`config.mk`:
```
export PLATFORM = ihp-sg13g2
export DESIGN_NAME = flit_packetizer_flat
export DESIGN_NICKNAME = d
export VERILOG_FILES = /design/src/rtl/flit_packetizer_pkg.sv /design/src/rtl/flit_packetizer_if.sv /design/src/rtl/flit_packetizer.sv /design/src/flat_wrapper.sv
export SDC_FILE = /design/constraint.sdc
export NUM_CORES = 1
export LEC_CHECK = 0
export BUFFER_PORTS_ARGS = -buffer_cell sg13g2_buf_2
export CELL_PAD_IN_SITES_DETAIL_PLACEMENT = 0
export CELL_PAD_IN_SITES_GLOBAL_PLACEMENT = 1
export CORE_ASPECT_RATIO = 2
export CORE_MARGIN = 17
export CORE_UTILIZATION = 50
export CTS_BUF_LIST = sg13g2_buf_4
export DETAILED_ROUTE_END_ITERATION = 8
export GPL_ROUTABILITY_DRIVEN = 0
export HOLD_SLACK_MARGIN = 0.08
export PLACE_DENSITY_LB_ADDON = 0.25
export SLEW_MARGIN = 5
export SYNTH_ARGS = -nofsm -noshare
export SYNTH_HDL_FRONTEND = slang
export SYNTH_SLANG_ARGS = --single-unit
```
`constraint.sdc`:
```
create_clock -name clk -period 2.9 [get_ports clk]
set_clock_uncertainty 0.1 [all_clocks]
set_input_delay 0.29 -clock clk [delete_from_list [all_inputs] [get_ports clk]]
set_output_delay 0.29 -clock clk [all_outputs]
set_load 0.01 [all_outputs]
```
`src/rtl/flit_packetizer_pkg.sv`:
```
`default_nettype none
// ============================================================================
// flit_packetizer_pkg : flit format shared by the packetizer and the flit queue
// Revision 1.0
// ============================================================================
package flit_packetizer_pkg;

   localparam int FLIT_PAYLOAD_W = 16;
   localparam int FLIT_NUM_W     = 4;
   localparam int NODE_ID_W      = 8;

   typedef enum logic [1:0] {
      HEAD     = 2'd0,
      BODY     = 2'd1,
      TAIL     = 2'd2,
      HEADTAIL = 2'd3
   } flittype_t;

   typedef struct packed {
      logic [NODE_ID_W-1:0]  src_id;
      logic [NODE_ID_W-1:0]  dst_id;
      flittype_t             flittype;
      logic [FLIT_NUM_W-1:0] flit_num;
   } flit_hdr_t;

   typedef struct packed {
      flit_hdr_t                 header;
      logic [FLIT_PAYLOAD_W-1:0] payload;
   } flit_t;

endpackage
`default_nettype wire

```
`src/rtl/flit_packetizer_if.sv`:
```
`default_nettype none
// ============================================================================
// flit_packetizer_if : message-in / flit-out handshake bundle of the packetizer
// Revision 1.0
// ============================================================================
interface flit_packetizer_if #(
   parameter int MAX_FLITS = 4
);
   import flit_packetizer_pkg::*;

   localparam int LEN_W = $clog2(MAX_FLITS + 1);

   logic                                msg_valid;
   logic                                msg_ready;
   logic [NODE_ID_W-1:0]                msg_src_id;
   logic [NODE_ID_W-1:0]                msg_dst_id;
   logic [LEN_W-1:0]                    msg_len;
   logic [MAX_FLITS*FLIT_PAYLOAD_W-1:0] msg_data;
   flit_t                               flit_out;
   logic                                flit_out_valid;
   logic                                flit_out_ready;
   logic                                busy;

   // slave: the packetizer itself
   modport slave (
      input  msg_valid, msg_src_id, msg_dst_id, msg_len, msg_data, flit_out_ready,
      output msg_ready, flit_out, flit_out_valid, busy
   );

   // master: message source plus downstream flit sink
   modport master (
      output msg_valid, msg_src_id, msg_dst_id, msg_len, msg_data, flit_out_ready,
      input  msg_ready, flit_out, flit_out_valid, busy
   );

endinterface
`default_nettype wire

```
`src/rtl/flit_packetizer.sv`:
```
`default_nettype none
// ============================================================================
// flit_packetizer : turns one message into HEAD + payload flits (last = TAIL)
// Revision 1.0
// ============================================================================
module flit_packetizer
#(
   parameter int MAX_FLITS = 4
) (
   input  logic             clk,
   input  logic             rst_n,
   flit_packetizer_if.slave bus
);
   import flit_packetizer_pkg::*;

   localparam int LEN_W = $clog2(MAX_FLITS + 1);

   generate
      if (MAX_FLITS < 1) begin : g_bad_max_flits
         $error("flit_packetizer: MAX_FLITS must be at least 1");
      end
      if (MAX_FLITS + 1 > (1 << FLIT_NUM_W)) begin : g_bad_flit_num_w
         $error("flit_packetizer: FLIT_NUM_W too narrow for MAX_FLITS+1");
      end
   endgenerate

   typedef enum logic [1:0] {
      ST_IDLE = 2'd0,
      ST_HEAD = 2'd1,
      ST_BODY = 2'd2
   } state_t;

   state_t                              state_q;
   logic [NODE_ID_W-1:0]                src_q;
   logic [NODE_ID_W-1:0]                dst_q;
   logic [LEN_W-1:0]                    len_q;
   logic [LEN_W-1:0]                    idx_q;
   logic [MAX_FLITS*FLIT_PAYLOAD_W-1:0] data_q;
   flit_t                               flit_q;
   logic                                valid_q;
   logic                                busy_q;

   logic [LEN_W-1:0] len_clamped;
   logic [LEN_W-1:0] body_k;
   logic             last_body;
   logic             hs;
   flit_t            head_flit;
   flit_t            body_flit;

   assign hs                 = valid_q && bus.flit_out_ready;
   assign bus.msg_ready      = (state_q == ST_IDLE) && rst_n;
   assign bus.flit_out       = flit_q;
   assign bus.flit_out_valid = valid_q;
   assign bus.busy           = busy_q;

   // body_k is the payload flit to present after the current handshake
   always_comb begin
      len_clamped = (int'(bus.msg_len) > MAX_FLITS) ? LEN_W'(MAX_FLITS) : bus.msg_len;

      head_flit                 = '0;
      head_flit.header.src_id   = bus.msg_src_id;
      head_flit.header.dst_id   = bus.msg_dst_id;
      head_flit.header.flittype = (len_clamped == '0) ? HEADTAIL : HEAD;
      head_flit.payload         = FLIT_PAYLOAD_W'(len_clamped);

      body_k    = (state_q == ST_BODY) ? (idx_q + LEN_W'(1)) : '0;
      last_body = (idx_q == (len_q - LEN_W'(1)));

      body_flit                 = '0;
      body_flit.header.src_id   = src_q;
      body_flit.header.dst_id   = dst_q;
      body_flit.header.flittype = (body_k == (len_q - LEN_W'(1))) ? TAIL : BODY;
      body_flit.header.flit_num = FLIT_NUM_W'(body_k) + FLIT_NUM_W'(1);
      body_flit.payload         = data_q[int'(body_k)*FLIT_PAYLOAD_W +: FLIT_PAYLOAD_W];
   end

   always_ff @(posedge clk or negedge rst_n) begin
      if (!rst_n) begin
         state_q <= ST_IDLE;
         src_q   <= '0;
         dst_q   <= '0;
         len_q   <= '0;
         idx_q   <= '0;
         data_q  <= '0;
         flit_q  <= '0;
         valid_q <= 1'b0;
         busy_q  <= 1'b0;
      end else begin
         case (state_q)
            ST_IDLE: begin
               if (bus.msg_valid) begin
                  src_q   <= bus.msg_src_id;
                  dst_q   <= bus.msg_dst_id;
                  len_q   <= len_clamped;
                  data_q  <= bus.msg_data;
                  idx_q   <= '0;
                  flit_q  <= head_flit;
                  valid_q <= 1'b1;
                  busy_q  <= 1'b1;
                  state_q <= ST_HEAD;
               end
            end
            ST_HEAD: begin
               if (hs) begin
                  if (len_q == '0) begin
                     flit_q  <= '0;
                     valid_q <= 1'b0;
                     busy_q  <= 1'b0;
                     state_q <= ST_IDLE;
                  end else begin
                     flit_q  <= body_flit;
                     idx_q   <= '0;
                     state_q <= ST_BODY;
                  end
               end
            end
            ST_BODY: begin
               if (hs) begin
                  if (last_body) begin
                     flit_q  <= '0;
                     valid_q <= 1'b0;
                     busy_q  <= 1'b0;
                     state_q <= ST_IDLE;
                  end else begin
                     flit_q <= body_flit;
                     idx_q  <= body_k;
                  end
               end
            end
            default: begin
               flit_q  <= '0;
               valid_q <= 1'b0;
               busy_q  <= 1'b0;
               state_q <= ST_IDLE;
            end
         endcase
      end
   end

endmodule
`default_nettype wire

```
`src/flat_wrapper.sv`:
```
// flat-port wrapper written by rule: the top's interface ports become plain ports
module flit_packetizer_flat import flit_packetizer_pkg::*;
#(
   parameter int MAX_FLITS = 4
)
  (clk, rst_n, bus_msg_valid, bus_msg_src_id, bus_msg_dst_id, bus_msg_len, bus_msg_data, bus_flit_out_ready, bus_msg_ready, bus_flit_out, bus_flit_out_valid, bus_busy);
  flit_packetizer_if #(.MAX_FLITS(MAX_FLITS)) bus_i ();
  input  logic clk;
  input  logic rst_n;
  input wire logic [$bits(bus_i.msg_valid)-1:0] bus_msg_valid;
  input wire logic [$bits(bus_i.msg_src_id)-1:0] bus_msg_src_id;
  input wire logic [$bits(bus_i.msg_dst_id)-1:0] bus_msg_dst_id;
  input wire logic [$bits(bus_i.msg_len)-1:0] bus_msg_len;
  input wire logic [$bits(bus_i.msg_data)-1:0] bus_msg_data;
  input wire logic [$bits(bus_i.flit_out_ready)-1:0] bus_flit_out_ready;
  output wire logic [$bits(bus_i.msg_ready)-1:0] bus_msg_ready;
  output wire logic [$bits(bus_i.flit_out)-1:0] bus_flit_out;
  output wire logic [$bits(bus_i.flit_out_valid)-1:0] bus_flit_out_valid;
  output wire logic [$bits(bus_i.busy)-1:0] bus_busy;
  assign bus_i.msg_valid = bus_msg_valid;
  assign bus_i.msg_src_id = bus_msg_src_id;
  assign bus_i.msg_dst_id = bus_msg_dst_id;
  assign bus_i.msg_len = bus_msg_len;
  assign bus_i.msg_data = bus_msg_data;
  assign bus_i.flit_out_ready = bus_flit_out_ready;
  assign bus_msg_ready = bus_i.msg_ready;
  assign bus_flit_out = bus_i.flit_out;
  assign bus_flit_out_valid = bus_i.flit_out_valid;
  assign bus_busy = bus_i.busy;
  flit_packetizer #(.MAX_FLITS(MAX_FLITS)) u_core (.clk(clk), .rst_n(rst_n), .bus(bus_i));
endmodule
```
==> reports/metrics.yaml, run 1 <==
power_and_ir_drop:
  power_density_mw_per_mm2: 500
  power_leakage_nw: 532
  p_total_mw: 6.91
  vdd_drop_max_uv: 6180
setup_path:
  path_buf_inv: 2
  setup.worst_path.end_class: "register"
  worst_setup_path_start_kind: "register"
  required_ns: 3.06
  cp_slowest_cell: "nor2_1"
  slowest_delay_ns: 0.49
  path_class: "register to register"
  arrival_ns: 2.13
  critPathMaxFanout: 8
  crit_chain: "buf_1 -> nand2b_1 -> nor2_1 -> buf_2 -> mux4_1 -> nand2_1 -> a21oi_1"
  crit_start: "u_core.state_q[1]"
  reg2reg_depth: 7
  cp_top_family: "simple AND/OR/NAND/NOR gates"
  cp.depth: 7
  r2r_start: "u_core.state_q[1]"
floorplanning:
  taps: 0
  die_x_um: 137
  dieHeight_um: 239
  design.core.area_mm2: 0.0205
  io_pins: 128
  num_rows: 53
  initial_core_util_pct: 51.5
  dieArea_mm2: 0.0327
placed_design:
  hpwl_um: 15200
  port_buffers: 127
  placed_area_mm2: 0.0117
  place_ws_ns: 0.945
  dp_cells: 597
min_path:
  hold_path_depth: 4
  hold_path.class: "input port to register"
  min_from: "bus_msg_valid"
sta:
  tns_ns: 0
  layout_setup_ws_ns: 0.930
  drv_fanout: 1
  maxSlewViolCount: 0
  tightest_slew_ns: 0.582
  fin_crit_sh_pct: 67.9
  min_period_ns: 1.97
  setup_viol: 0
  hold_violations: 0
  rsz0062_at_grt: "false"
  slew_headroom_pct: 76.8
  fmax_mhz: 508
  holdWs_ns: 0.137
clocking:
  htreeDepth: 5
  cts_root_buffer: "buf_4"
  cts_tree: "done"
  clk_pin_slew_worst_paths_ns: 0.04
  cts_buffers: 49
  worstSkewPairLatency_ns: 0.38
  cts_setup_buffers: 0
  cts.sinks: 127
  cts_buffer_depth: 3
  ctsResizeCount: 0
finish:
  area_growth_pct: 31.1
  fin_util_pct: 67.5
  design_area_mm2: 0.0138
  final_cells: 732
  num_antenna_cells: 0
  drive_above_1_share_pct: 24.7
  fillerInstances: 902
  final_cell_mix: "buf_2 (130), dfrbpq_1 (127), mux2_1 (100)"
  nets: 820
  final_common_cell: "buf_2"
drt:
  vias: 4270
  drt_iter0_markers: 206
  drc: 0
  wire_per_inst_um: 28.0
  wl_um: 20500
  firstDrtPassIters: 4
  ant_nets: 0
  avgViaCountPerCell: 5.83
global_routing:
  grt_pass1_wl_um: 31900
  grt_pass1_vias: 4731
  grtUsageTotal_pct: 8.62
  grt_max_degree: 17
  gr-total-overflow: 0
  antenna_found_initial: 0
yosys:
  synth_cells: 450
  synth_seq_cells: 127
  avgSynthCellArea_um2: 23.5
  yosysWarnings: 1
  synth_cell_type_count: 29
  synth-seq-area-share_pct: 59.0
  synthFlopType: "dfrbpq_1"
  synth_area_mm2: 0.0106
  syn_nets: 537
status:
  status: "finished, violations left"
  violations: "fanout limit"
run:
  cap_violations: 0
-- power breakdown --
group / internal, mW / switching (mW) / total (mW)
clock: 0.615 / 0.449 / 1.06
combinational: 1.16 / 0.869 / 2.03
sequential: 3.53 / 0.297 / 3.82
total: 5.30 / 1.61 / 6.91
-- flip-flops by register name, summed over array words and instances (netlist names) --
signal	flops
u_core.data_q	64
u_core.bus.flit_out	38
u_core.dst_q	8
u_core.src_q	8
u_core.idx_q	3
u_core.len_q	3
u_core.state_q	2
u_core.bus.flit_out_valid	1
-- area by class of cell --
type	count	area, um2	share of cell area (%)
multi-input combinational	269	3850	27.8
clock buffer	49	711	5.14
timing repair buffer	266	2940	21.2
clock inverter	1	5.44	0.0393
inverter	20	109	0.787
sequential	127	6220	45.0
-- routing by layer --
| metal | up-vias | wire length (um) | track usage, % |
|---|---|---|---|
| Metal5 | - | 0 | 0 |
| Metal4 | 0 | 281 | 0 |
| Metal3 | 53 | 8620 | 12.8 |
| Metal2 | 1939 | 11600 | 22.4 |
| Metal1 | 2278 | - | - |
-- worst paths after layout --
kind	endpoint	slack, ns
max in group asynchronous	u_core.src_q[1]	1.49
worst max-delay path	u_core.bus.flit_out[7]	0.93
min in group asynchronous	u_core.data_q[41]	0.43
worst min-delay path	u_core.state_q[0]	0.14
worst max register to register	u_core.bus.flit_out[7]	0.93
worst min register to register	u_core.bus.flit_out[19]	0.19
-- synthesized netlist by cell type, types with 5 or more instances --
library cell	count	share of area, %
nand2b_1	7	0.60
o21ai_1	9	0.77
a21o_1	8	0.96
a21oi_1	23	2.0
dfrbpq_1	127	59
a22oi_1	18	1.9
buf_1	10	0.69
inv_1	20	1.0
mux4_1	16	5.8
mux2_1	100	17
buf_2	17	1.5
nor2_1	11	0.76
and2_1	5	0.43
buf_8	5	1.1
nand2_1	41	2.8
nor3_1	5	0.43
-- repair_timing --
item                                    CTS  global route
hold buffers                             85             0
endpoints found under the setup margin    0             0
hold endpoints to repair                104             0
-- worst min-delay path: cells and delay by family --
family | cells | cell delay [ns]
compound gates | 1 | 0.04
buf+inv | 1 | 0.08
simple gates | 2 | 0.17
-- logic make-up after synthesis --
group	after synthesis	share of synthesized area, %
flops	127	59.0
mux	116	23.0
simple gates	86	6.70
compound gates	62	6.11
buf+inv	54	4.57
xor+xnor	5	0.688
Note: power is estimated with default switching activity, not from simulation.
==> run 2, diff against run 1 <==
--- a/config.mk
+++ b/config.mk
@@ -5,12 +5,13 @@
 export SDC_FILE = /design/constraint.sdc
 export NUM_CORES = 1
 export LEC_CHECK = 0
+export ABC_AREA = 1
 export BUFFER_PORTS_ARGS = -buffer_cell sg13g2_buf_2
 export CELL_PAD_IN_SITES_DETAIL_PLACEMENT = 0
 export CELL_PAD_IN_SITES_GLOBAL_PLACEMENT = 1
 export CORE_ASPECT_RATIO = 2
 export CORE_MARGIN = 17
-export CORE_UTILIZATION = 50
+export CORE_UTILIZATION = 45
 export CTS_BUF_LIST = sg13g2_buf_4
 export DETAILED_ROUTE_END_ITERATION = 8
 export GPL_ROUTABILITY_DRIVEN = 0
==> constraint.sdc (replaced) <==
create_clock -name clk -period 2 [get_ports clk]
set_clock_uncertainty 0.1 [all_clocks]
set_input_delay 0.2 -clock clk [delete_from_list [all_inputs] [get_ports clk]]
set_output_delay 0.2 -clock clk [all_outputs]
set_load 0.01 [all_outputs]
==> run 2 against run 1 <==
  * The run still ends with fanout limit unresolved
  * Clock power is 47% higher
  * First-iteration DRC count rose by 29%
  * Critical path type is now input port to register
  * Largest cell class unchanged
  * Sequential share of layout area fell by 1.5 points
  * Flip-flop and latch count stayed put
  * Critical endpoint is now u_core.len_q[0]
  * Final cell count rose by 25%
  * Clock-buffer cell count unchanged
  * Wire length grew 9.4%
==> reports/metrics.yaml, run 2 <==
status:
  status: "finished, violations left"
  violations: "fanout limit"
yosys:
  syn_nets: 691  # +29%
  synth_commonest_cells: "dfrbpq_1 (127), nand2_1 (118), o21ai_1 (68), nand3_1 (58), mux2_1 (53)"
  synth_cell_type_count: 27  # -6.9%
  synth_seq_cells: 127  # unchanged
  yosysWarnings: 1  # unchanged
  avgSynthCellArea_um2: 18.1  # -23%
  synth_cells: 604  # +34%
  synth_top_area_cell: "dfrbpq_1"
  yosysMostFrequentCell: "dfrbpq_1"
  synth_area_leaders: "dfrbpq_1 (57%), mux2_1 (8.8%), nand2_1 (7.8%)"
  synth-seq-area-share_pct: 56.9  # -2.1 points
  synthFlopType: "dfrbpq_1"
  yosysTopAreaCellShare_pct: 56.9  # -2.1 points
  synth_area_mm2: 0.0109  # +3.6%
power_and_ir_drop:
  vdd_drop_max_uv: 23800  # +290%
  power_leakage_nw: 695  # +31%
  power_density_mw_per_mm2: 754  # +51%
  p_total_mw: 10.8  # +56%
sta:
  min_period_ns: 1.85
  slew_headroom_pct: 78.5  # +1.8 points
  hold_violations: 0  # unchanged
  fin_crit_sh_pct: 92.4
  tns_ns: 0  # unchanged
  setup_viol: 0  # unchanged
  drv_fanout: 1  # unchanged
  tightest_slew_ns: 0.538  # -0.0441 ns
  maxSlewViolCount: 0  # unchanged
  rsz0062_at_grt: "false"
  fmax_mhz: 541
setup_path:
  required_ns: 2.15  # -0.91 ns
  arrival_ns: 2.00  # -0.13 ns
  cp_top_family: "buffers and inverters"
  worst_setup_path_start_kind: "input port"
  path_buf_inv: 5  # +3
  setup.worst_path.end_class: "register"
  slowest_delay_ns: 0.40  # -0.09 ns
  cp_slowest_cell: "dlygate4sd3_1"
  crit_start: "bus_flit_out_ready"
  r2r_start: "u_core.bus.flit_out_valid"
  path_class: "input port to register"
  crit_chain: "dlygate4sd3_1 -> buf_2 -> nand2_1 -> nand2_1 -> o21ai_1 -> a21oi_2 -> inv_8 -> nor2_2 -> buf_1 -> nand3_1 -> dlygate4sd3_1 -> o21ai_1"
  critPathMaxFanout: 7  # -1
placed_design:
  port_buffers: 127  # unchanged
  hpwl_um: 17100  # +13%
  placed_area_mm2: 0.0122  # +3.7%
global_routing:
  grt_pass1_vias: 5472  # +16%
  grtUsageTotal_pct: 8.43  # -0.20 points
  grt_max_degree: 17  # unchanged
  antenna_found_initial: 0  # unchanged
  grt_pass1_wl_um: 35500  # +11%
  gr-total-overflow: 0  # unchanged
run:
  cap_violations: 0  # unchanged
drt:
  vias: 5143  # +20%
  wire_per_inst_um: 24.5  # -12%
  ant_nets: 0  # unchanged
  drc: 0  # unchanged
  firstDrtPassIters: 4  # unchanged
  wl_um: 22400  # +9.4%
  drt_iter0_markers: 266  # +29%
  avgViaCountPerCell: 5.63  # -3.4%
clocking:
  cts_tree: "done"
  cts_setup_buffers: 0  # unchanged
  htreeDepth: 5  # unchanged
  worstSkewPairLatency_ns: 0.38  # about the same
  cts_buffer_depth: 3  # unchanged
  cts_buffers: 49  # unchanged
  cts_root_buffer: "buf_4"
  clk_pin_slew_worst_paths_ns: 0.04  # about the same
  cts.sinks: 127  # unchanged
floorplanning:
  initial_core_util_pct: 46.2  # -5.4 points
  num_rows: 57  # +7.5%
  dieHeight_um: 254  # +6.3%
  design.core.area_mm2: 0.0237  # +16%
  dieArea_mm2: 0.0367  # +12%
  io_pins: 128  # unchanged
  die_x_um: 144  # +5.5%
  taps: 0  # unchanged
min_path:
  min_from: "u_core.src_q[6]"
  hold_path.class: "register to register"
finish:
  final_cell_mix: "buf_2 (133), dfrbpq_1 (127), nand2_1 (118)"
  fillerInstances: 1212  # +34%
  final-seq-area_mm2: 0.00622  # unchanged
  largest_reg_flops: 64  # unchanged
  nets: 1001  # +22%
  drive_above_1_share_pct: 21.2  # -3.5 points
  area_growth_pct: 30.8
  multi_input_area_mm2: 0.00384  # -0.33%
  final_common_cell: "buf_2"
  num_antenna_cells: 0  # unchanged
  fin_util_pct: 60.4  # -7.2 points
  top_register: "u_core.data_q"
  design_area_mm2: 0.0143  # +3.4%
## run 2: cell types whose count changed in the layout (fill, tap and decap cells not counted), moves of 5 or more
| cell | previous run | this run |
|---|---|---|
| nand2b_1 | 7 | 17 |
| nand3_1 | 1 | 58 |
| o21ai_1 | 9 | 68 |
| nand2_1 | 41 | 118 |
| a21o_1 | 8 | 2 |
| nand4_1 | 3 | 13 |
| nor2_1 | 11 | 27 |
| inv_1 | 21 | 44 |
| mux2_1 | 100 | 53 |
| buf_1 | 51 | 76 |
| a22oi_1 | 18 | 10 |
| and2_1 | 5 | 0 |
| a21oi_1 | 23 | 5 |
| mux4_1 | 16 | 0 |
## run 2: metal layers
metal   vias to the layer above  wire length (um)  global-route usage, %
Metal4                        0               360                 0.0624
Metal3                       81              9920                   13.1
Metal5                        -                 0                      0
Metal2                     2325             12100                   21.6
Metal1                     2737                 -                      -
## run 2: cells by family after synthesis
| group | synth area share, % |
|---|---|
| simple gates | 18.5 |
| mux | 8.79 |
| compound gates | 7.41 |
| flops | 56.9 |
| buf+inv | 8.01 |
| xor+xnor | 0.398 |
## run 2: repair_timing
action,4_1_cts,5_1_grt
hold buffers,87,0
setup endpoints to repair,0,0
endpoints found under the hold margin,107,0
gates resized for setup,0,0
## run 2: layout make-up
cell class / instances / share of cell area [%]
Sequential cell: 127 / 43.5
Multi-Input combinational cell: 390 / 26.8
Timing Repair Buffer: 299 / 22.7
Clock buffer: 49 / 4.97
Inverter: 47 / 1.92
Clock inverter: 1 / 0.0381
## run 2: power by group
group | switching [mW] | internal [mW]
clock network | 0.664 | 0.892
registers | 0.390 | 5.14
logic | 1.97 | 1.72
## run 2: worst min-delay path: cells and delay by family (launching register included)
| family | cells | cell delay [ns] |
|---|---|---|
| flip-flops | 1 | 0.18 |
| AND/OR/NAND/NOR | 2 | 0.08 |
## run 2: per-stage QoR
step	setup WS, ns	hold slack (ns)	std cells
final	0.151	0.192	913
after global routing	0.0122	0.205	913
after CTS	0.171	0.194	913
after detailed placement	0.265	0.184	776
after global placement	0.321	0.178	776
after floorplan	0.673	0.169	604
## run 2: worst paths after layout
| path | slack, ns | cells after the start | to |
|---|---|---|---|
| max | 0.15 | 12 | u_core.len_q[0] |
| min | 0.19 | 2 | u_core.bus.flit_out[36] |
| max reg2reg | 0.16 | 10 | u_core.len_q[0] |
| min reg2reg | 0.19 | 2 | u_core.bus.flit_out[36] |
| max in group asynchronous | 0.74 | 5 | u_core.bus.flit_out[31] |
| min in group asynchronous | 0.33 | 2 | u_core.data_q[23] |
